==> src/rtl/qam_demap_sequencer.sv <==
// Sequencer for the 16QAM hard-decision demapper: sclk sync, latch/load/shift bursts, offset calibration, overrun flag.
// Optional macro QAM_SEQ_OVR_CNT_EN adds an 8-bit saturating dropped-symbol counter output ovr_cnt.
module qam_demap_sequencer #(
    parameter int BITS_PER_SYM = 4,
    parameter int CAL_SYMS     = 16,
    parameter int SYNC_STAGES  = 2
) (
    input  logic       dclk,
    input  logic       rst_n,
    input  logic       sclk,
    input  logic       enable,
    input  logic       calibrate,
    input  logic       ovr_clr,
    output logic       latch_offset,
    output logic       latch_reg,
    output logic       shift,
    output logic       busy,
    output logic       cal_done,
    output logic       overrun,
`ifdef QAM_SEQ_OVR_CNT_EN
    output logic [7:0] ovr_cnt,
`endif
    output logic [2:0] o_dbg_state
);

    typedef enum logic [2:0] {
        S_IDLE  = 3'd0,
        S_ARM   = 3'd1,
        S_LATCH = 3'd2,
        S_LOAD  = 3'd3,
        S_SHIFT = 3'd4,
        S_CAL   = 3'd5
    } state_t;

    state_t                 r_state;
    state_t                 w_next;
    logic [SYNC_STAGES-1:0] r_sync;
    logic                   r_sync_prev;
    logic [3:0]             r_bit_cnt;
    logic [7:0]             r_sym_cnt;
    logic                   r_pending;
    logic                   r_overrun;
    logic                   w_sym_evt;
    logic                   w_last_bit;
    logic                   w_cal_hit;
    logic                   w_in_sym;
    logic                   w_drop;

    assign w_sym_evt  = r_sync[SYNC_STAGES-1] & ~r_sync_prev;
    assign w_last_bit = (r_bit_cnt == 4'(BITS_PER_SYM - 1));
    assign w_cal_hit  = (r_state == S_CAL) && enable && w_sym_evt &&
                        (r_sym_cnt == 8'(CAL_SYMS - 1));
    assign w_in_sym   = (r_state == S_LATCH) || (r_state == S_LOAD) || (r_state == S_SHIFT);
    // A second event while one is already waiting has nowhere to go.
    assign w_drop     = w_sym_evt && r_pending && w_in_sym;

    always_ff @(posedge dclk or negedge rst_n) begin
        if (!rst_n) begin
            r_state <= S_IDLE;
        end else begin
            r_state <= w_next;
        end
    end

    always_comb begin
        w_next = r_state;
        case (r_state)
            S_IDLE:  if (enable) w_next = S_ARM;
            S_ARM: begin
                if (!enable)                       w_next = S_IDLE;
                else if (calibrate)                w_next = S_CAL;
                else if (w_sym_evt || r_pending)   w_next = S_LATCH;
            end
            S_LATCH: w_next = S_LOAD;
            S_LOAD:  w_next = S_SHIFT;
            S_SHIFT: begin
                if (w_last_bit) begin
                    if (!enable)                   w_next = S_IDLE;
                    else if (calibrate)            w_next = S_CAL;
                    else if (w_sym_evt || r_pending) w_next = S_LATCH;
                    else                           w_next = S_ARM;
                end
            end
            S_CAL: begin
                if (!enable)                       w_next = S_IDLE;
                else if (w_cal_hit)                w_next = S_ARM;
            end
            default: w_next = S_IDLE;
        endcase
    end

    always_comb begin
        latch_reg    = (r_state == S_LATCH);
        shift        = (r_state == S_SHIFT);
        busy         = w_in_sym || (r_state == S_CAL);
        latch_offset = w_cal_hit;
        cal_done     = w_cal_hit;
        overrun      = r_overrun;
        o_dbg_state  = r_state;
    end

    always_ff @(posedge dclk or negedge rst_n) begin
        if (!rst_n) begin
            r_sync      <= '0;
            r_sync_prev <= 1'b0;
            r_bit_cnt   <= '0;
            r_sym_cnt   <= '0;
            r_pending   <= 1'b0;
            r_overrun   <= 1'b0;
        end else begin
            r_sync      <= {r_sync[SYNC_STAGES-2:0], sclk};
            r_sync_prev <= r_sync[SYNC_STAGES-1];
            r_bit_cnt   <= (r_state == S_SHIFT) ? r_bit_cnt + 4'd1 : 4'd0;
            if ((r_state == S_CAL) && (w_next == S_CAL)) begin
                if (w_sym_evt) r_sym_cnt <= r_sym_cnt + 8'd1;
            end else begin
                r_sym_cnt <= '0;
            end
            // Entering LATCH consumes the waiting event; entering IDLE/CAL discards it.
            if ((w_next == S_IDLE) || (w_next == S_CAL) || (w_next == S_LATCH)) begin
                r_pending <= 1'b0;
            end else if (w_sym_evt && w_in_sym) begin
                r_pending <= 1'b1;
            end
            if (w_drop)       r_overrun <= 1'b1;
            else if (ovr_clr) r_overrun <= 1'b0;
        end
    end

`ifdef QAM_SEQ_OVR_CNT_EN
    logic [7:0] r_ovr_cnt;
    always_ff @(posedge dclk or negedge rst_n) begin
        if (!rst_n) begin
            r_ovr_cnt <= '0;
        end else if (ovr_clr) begin
            r_ovr_cnt <= w_drop ? 8'd1 : 8'd0;
        end else if (w_drop && (r_ovr_cnt != 8'hFF)) begin
            r_ovr_cnt <= r_ovr_cnt + 8'd1;
        end
    end
    assign ovr_cnt = r_ovr_cnt;
`endif

endmodule
==> config.mk <==
export PLATFORM = ihp-sg13g2
export DESIGN_NAME = qam_demap_sequencer
export DESIGN_NICKNAME = d
export VERILOG_FILES = /design/src/rtl/qam_demap_sequencer.sv
export SDC_FILE = /design/constraint.sdc
export NUM_CORES = 1
export LEC_CHECK = 0
export ABC_CLOCK_PERIOD_IN_PS = 2000
export BUFFER_PORTS_ARGS = -buffer_cell sg13g2_buf_2
export CAP_MARGIN = 20
export CORE_AREA = 18 18 81 84
export CTS_CLUSTER_DIAMETER = 60
export DETAILED_ROUTE_END_ITERATION = 12
export DIE_AREA = 0 0 99 102
export PLACE_DENSITY = 0.67
export SYNTH_ARGS = -nofsm -noshare
export SYNTH_HDL_FRONTEND = slang
export SYNTH_SLANG_ARGS = --single-unit
export TNS_END_PERCENT = 20
==> constraint.sdc <==
create_clock -name dclk -period 2 [get_ports dclk]
set_clock_uncertainty 0.15 [all_clocks]
set_input_delay 0.2 -clock dclk [delete_from_list [all_inputs] [get_ports dclk]]
set_output_delay 0.2 -clock dclk [all_outputs]
set_load 0.01 [all_outputs]
==> flow_metrics.env, run 1 <==
export IMPL_track_usage_pct=4.44
export IMPL_n_antenna_cell=0
export IMPL_ys_types=22
export IMPL_whs_path_depth=3
export IMPL_grt_pass1_wl_mm=4.78
export IMPL_dr_first_iter_drc_count=55
export IMPL_cts_made_buffers=5
export IMPL_gp_congestion=0.515
export IMPL_rr_endpoint="r_sym_cnt[6]"
export IMPL_setup_tns_ps=0
export IMPL_period_share_pct=70.8
export IMPL_drv_slew=0
export IMPL_die_area_um2=10100
export IMPL_dpl_hpwl_mm=2.16
export IMPL_slowest_stage="nand4_1"
export IMPL_startpoint_type="flip-flop"
export IMPL_nWellTaps=0
export IMPL_netlist_top_cells_area="dfrbpq_1 55%, nor2_1 7.4%, xor2_1 6.6%"
export IMPL_initial_core_util_pct=44.2
export IMPL_cp_required_ps=1930
export IMPL_grt_pass1_vias=825
export IMPL_dpl_cell_count=119
export IMPL_drv_fanout=0
export IMPL_wirelength_mm=2.82
export IMPL_grt_overflow=0
export IMPL_p_per_area_nw_per_um2=470
export IMPL_post_route_drc_count=0
export IMPL_routedWlPerCell_um=22.5
export IMPL_ant_nets=0
export IMPL_die_y_um=102
export IMPL_clk_latency_ps=190
export IMPL_maxSlewHeadroom_pct=83.4
export IMPL_worst_pin_slew_ps=417
export IMPL_worstSetupPathType="reg -> reg"
export IMPL_yosys_area_top_type="dfrbpq_1"
export IMPL_instances_no_fill=125
export IMPL_synthesis_area_um2=1770
export IMPL_irDropWorstVdd_v=0.00533
export IMPL_worstHoldEndpoint="overrun"
export IMPL_power_total_mw=0.932
export IMPL_rr_worst_depth=5
export IMPL_wl_metal2_mm=1.43
export IMPL_core_um2=4010
export IMPL_clockBufferDepth=2
export IMPL_period_needed_ps=1420
export IMPL_ys_seq_area_share_pct=55.3
export IMPL_synth_ff_type="dfrbpq_1"
export IMPL_portBuffers=14
export IMPL_vias=758
export IMPL_cts_clk_slew_worst_paths_ps=60
export IMPL_ctsRootBufferMaster="buf_2"
export IMPL_dr_max_layer_used="Metal4"
export IMPL_clock_sinks=20
export IMPL_crit_start="o_dbg_state[2]"
export IMPL_critPathMaxStageDelay_ps=400
export IMPL_cts_htree_levels=2
export IMPL_cts_tree="done"
export IMPL_netlist_instances=102
export IMPL_areaGrowthSynthToFinish_pct=11.9
export IMPL_path_cells="nor2b_2 > nand4_1 > nand4_1 > xor2_1 > nor2_1"
export IMPL_r2r_start="o_dbg_state[2]"
export IMPL_grt_max_degree=9
export IMPL_worstHoldStart="ovr_clr"
export IMPL_synthTopCellsByCount="20 x dfrbpq_1, 18 x nor2_1, 8 x xor2_1"
export IMPL_setup_viol=0
export IMPL_synth_area_per_cell_um2=17.4
export IMPL_rows=17
export IMPL_nets=133
export IMPL_endpoint_kind="flip-flop"
export IMPL_ios=15
export IMPL_cap_violations=0
export IMPL_max_freq_mhz=706
export IMPL_cts_resized=0
export IMPL_rrSetupSlack_ps=580
export IMPL_post_route_util_pct=49.5
export IMPL_hold_viol_final=0
export IMPL_die_w_um=99
export IMPL_rsz0062_at_grt="no"
export IMPL_cp_arrival_ps=1350
export IMPL_drive_gt1_share_pct=16.8
export IMPL_path_max_fanout=8
export IMPL_ys_seq_elements=20
export IMPL_synthesis_nets=108
export IMPL_critical_path_most_common_cell="nand4_1"
export IMPL_synth_most_common_cell="dfrbpq_1"
export IMPL_cp_num_buf_inv=0
export IMPL_ys_warn_count=1
export IMPL_viasPerCell=6.06
export IMPL_wl_metal4_um=21
export IMPL_min_path_type="in -> reg"
export IMPL_wl_metal3_mm=1.37
export IMPL_synth_top_area_share_pct=55.3
export IMPL_antenna_found_initial=0
export IMPL_status="finished clean"
export IMPL_path_delay_family="simple AND/OR/NAND/NOR gates"
export IMPL_p_leak_nw=133
export IMPL_first_pass_iters=4
-- metrics by stage --
step           setup WS (ps)  hold WS (ps)  instance area [um^2]
4_1_cts                  582          43.7                  1980
5_1_grt                  429          28.0                  1980
2_1_floorplan            800          33.6                  1770
3_3_place_gp             662          34.8                  1920
3_5_place_dp             605          37.3                  1920
6_report                 583          51.7                  1980
-- per-layer routing --
metal | track usage (%) | vias to the layer above
Metal1 | - | 406
Metal2 | 10.4 | 348
Metal4 | 0 | 0
Metal3 | 7.62 | 4
Metal5 | 0 | -
-- registers in the layout (all words and copies together) (netlist names) --
| signal | flops |
|---|---|
| o_dbg_state | 3 |
| overrun | 1 |
| r_bit_cnt | 4 |
| r_sym_cnt | 8 |
| r_sync | 2 |
| r_sync_prev | 1 |
| r_pending | 1 |
-- logic make-up (layout without fill, tap and decap cells) --
family,count (synthesis),in the layout,synth area share [%]
buffers and inverters,6,29,2.05
and+or+nand+nor,56,56,28.2
DFF,20,20,55.3
AOI/OAI and AO/OA,9,9,5.42
xor gates and xnor gates,11,11,9.01
-- layout make-up --
cell class	instances	area, um^2
Sequential cell	20	980
Multi-Input combinational cell	76	757
Timing Repair Buffer	20	180
Fill cell	237	2030
Clock buffer	5	45.4
Inverter	4	21.8
-- power breakdown --
part	internal, mW	total [mW]	switching (mW)
sequential	0.592	0.615	0.0226
combinational	0.0836	0.186	0.102
clock	0.0497	0.132	0.0819
-- worst max path at each step --
stage               depth (start not counted)  slack [ps]      endpoint
floorplan                                   5         800     r_pending
global placement                            5         660     r_pending
detailed placement                          5         610  r_sym_cnt[7]
CTS                                         4         580  latch_offset
global route                                5         430  r_sym_cnt[7]
finish                                      5         580  r_sym_cnt[6]
-- worst min-delay path: cells and delay by family --
kind,cells,cell delay [ps]
and+or+nand+nor,1,60
AOI/OAI and AO/OA,1,40
buffers and inverters,1,50
-- cell usage in the layout, fill, tap and decap left out, drive strengths merged, types with 3 or more instances in the layout --
cell    instances
buf            24
dfrbpq         20
nor2           18
xor2            8
nand2b          7
nand3           6
nand2           6
nand4           5
inv             4
a21oi           4
and2            4
and3            3
xnor2           3
nor2b           3
-- repair_timing --
action                                 4_1_cts  5_1_grt
hold buffers                                 1        0
setup buffers                                0        0
endpoints found under the hold margin        1        0
No activity file was read; power rests on OpenSTA's default activity.
==> run 2, diff against run 1 <==
- ABC_CLOCK_PERIOD_IN_PS: 2000 -> 1400
- clock period: 2 -> 1.4 ns (I/O delays scaled with it)
==> run 2 against run 1 <==
  * Sequential power increased by 43%
  * Clock power is 43% higher
  * Maximum frequency up 8.6%
  * Critical path type unchanged
==> flow_metrics.env, run 2 (synthesis results as in run 1) <==
export IMPL_status="finished clean"
export IMPL_instances_no_fill=132
export IMPL_grt_pass1_wl_mm=4.90
export IMPL_cts_made_buffers=5
export IMPL_drv_fanout=0
export IMPL_rr_endpoint="r_pending"
export IMPL_max_freq_mhz=766
export IMPL_die_area_um2=10100
export IMPL_endpoint="r_pending"
export IMPL_portBuffers=14
export IMPL_clk_latency_ps=200
export IMPL_critPathMaxStageDelay_ps=240
export IMPL_setup_tns_ps=0
export IMPL_intPower_mw=1.05
export IMPL_cap_violations=0
export IMPL_period_needed_ps=1310
export IMPL_rsz0062_at_grt="no"
export IMPL_pre_cts_slack_ps=55.1
export IMPL_seqPwrFrac_pct=64.9
export IMPL_rrSetupSlack_ps=90
export IMPL_nWellTaps=0
export IMPL_core_um2=4010
export IMPL_cts_tree="done"
export IMPL_post_route_drc_count=0
export IMPL_p_comb_share_pct=21.1
export IMPL_irDropWorstVdd_v=0.00357
export IMPL_rows=17
export IMPL_holdWs_ps=29.9
export IMPL_drv_slew=0
export IMPL_fin_ws_ps=94.8
export IMPL_viasPerCell=6.14
export IMPL_cts_htree_levels=2
export IMPL_dr_first_iter_drc_count=93
export IMPL_first_pass_iters=4
export IMPL_areaGrowthSynthToFinish_pct=16.7
export IMPL_final_cell_mix="19 x buf_2, 19 x dfrbpq_1, 17 x nor2_1"
export IMPL_nets=140
export IMPL_initial_core_util_pct=44.2
export IMPL_clkPwrFrac_pct=14.0
export IMPL_ctsRootBufferMaster="buf_2"
export IMPL_finalInstanceArea_um2=2070
export IMPL_ios=15
export IMPL_switchingPower_mw=0.302
export IMPL_ant_nets=0
export IMPL_slowest_stage="a221oi_1"
export IMPL_power_total_mw=1.35
export IMPL_p_per_area_nw_per_um2=653
export IMPL_wirelength_mm=2.98
export IMPL_routedWlPerCell_um=22.6
export IMPL_dpl_cell_area_um2=1940
export IMPL_grt_max_degree=9
export IMPL_period_share_pct=93.2
export IMPL_worst_pin_slew_ps=228
export IMPL_hold_viol_final=0
export IMPL_switching_share_pct=22.4
export IMPL_gp_congestion=0.518
export IMPL_worstSetupPathType="reg -> reg"
export IMPL_cts_clk_slew_worst_paths_ps=60
export IMPL_track_usage_pct=4.61
export IMPL_dpl_hpwl_mm=2.23
export IMPL_grt_overflow=0
export IMPL_largest_register="r_sym_cnt"
export IMPL_maxSlewHeadroom_pct=90.9
export IMPL_rr_worst_depth=5
export IMPL_die_y_um=102
export IMPL_antenna_found_initial=0
export IMPL_post_route_util_pct=51.6
export IMPL_startpoint_type="flip-flop"
export IMPL_clockBufferDepth=2
export IMPL_r2r_start="r_sym_cnt[2]"
export IMPL_largest_register_ff_count=8
export IMPL_cp_arrival_ps=1240
export IMPL_min_path_type="in -> reg"
export IMPL_grt_pass1_vias=843
export IMPL_final_fill_count=240
export IMPL_n_antenna_cell=0
export IMPL_path_max_fanout=4
export IMPL_endpoint_kind="flip-flop"
export IMPL_crit_start="r_sym_cnt[2]"
export IMPL_die_w_um=99
export IMPL_drive_gt1_share_pct=18.2
export IMPL_clock_sinks=20
export IMPL_setup_viol=0
export IMPL_path_cells="and4_2 > nand3_1 > a221oi_1 > and3_1 > nor3_1"
export IMPL_vias=811
export IMPL_dpl_cell_count=121
export IMPL_p_leak_nw=129
export IMPL_cp_required_ps=1330
run 2: changes by cell type in the layout (fill, tap and decap cells not counted):
cell	change
dlygate4sd3_1	+2
nor4_1	-1
nor2_1	-1
nor4_2	+1
buf_1	+5
dfrbpq_1	-1
nor2_2	+1
dfrbpq_2	+1
run 2: power by group through the flow:
| stage | Clock (mW) | Sequential, mW | Combinational [mW] |
|---|---|---|---|
| after detailed placement | 0 | 0.889 | 0.271 |
| final | 0.189 | 0.877 | 0.285 |
| after global placement | 0 | 0.887 | 0.267 |
| after floorplan | 0 | 0.900 | 0.153 |
| after CTS | 0.192 | 0.876 | 0.280 |
| after global routing | 0.211 | 0.882 | 0.320 |
run 2: timing repair:
item / CTS / global route
gates resized for setup: 0 / 3
endpoints found under the hold margin: 4 / 0
endpoints found under the setup margin: 0 / 3
hold buffers: 3 / 0
setup buffers: 0 / 3
run 2: cell type report:
class                   count  area, um^2  area share, %
flip-flops and latches     20         982           47.5
repair buffers             27         249           12.0
inverters                   4        21.8           1.05
clock buffers               5        45.4           2.19
multi-input cells          76         771           37.3
run 2: worst min path at each step:
stage                    from            to  slack, ps  cells after the start
floorplan                sclk     r_sync[0]         20                      0
global placement    r_sync[0]     r_sync[1]         30                      0
detailed placement  r_sync[0]     r_sync[1]         40                      0
CTS                    enable  r_sym_cnt[3]         10                      3
global route           enable  r_sym_cnt[3]         40                      3
finish                 enable  r_sym_cnt[3]         30                      3
run 2: worst max-delay path: cells and delay by family, from the launching register on:
kind	cells	cell delay, ps
AOI/OAI and AO/OA	1	240
and+or+nand+nor	4	580
DFF	1	220
run 2: metal layers:
metal	track usage (%)	share of wire (%)	vias up	wire length, um
Metal5	0	0.20	-	6
Metal4	0.141	2.9	2	87
Metal3	7.17	44	19	1310
Metal2	11.6	53	371	1580
Metal1	-	-	419	-
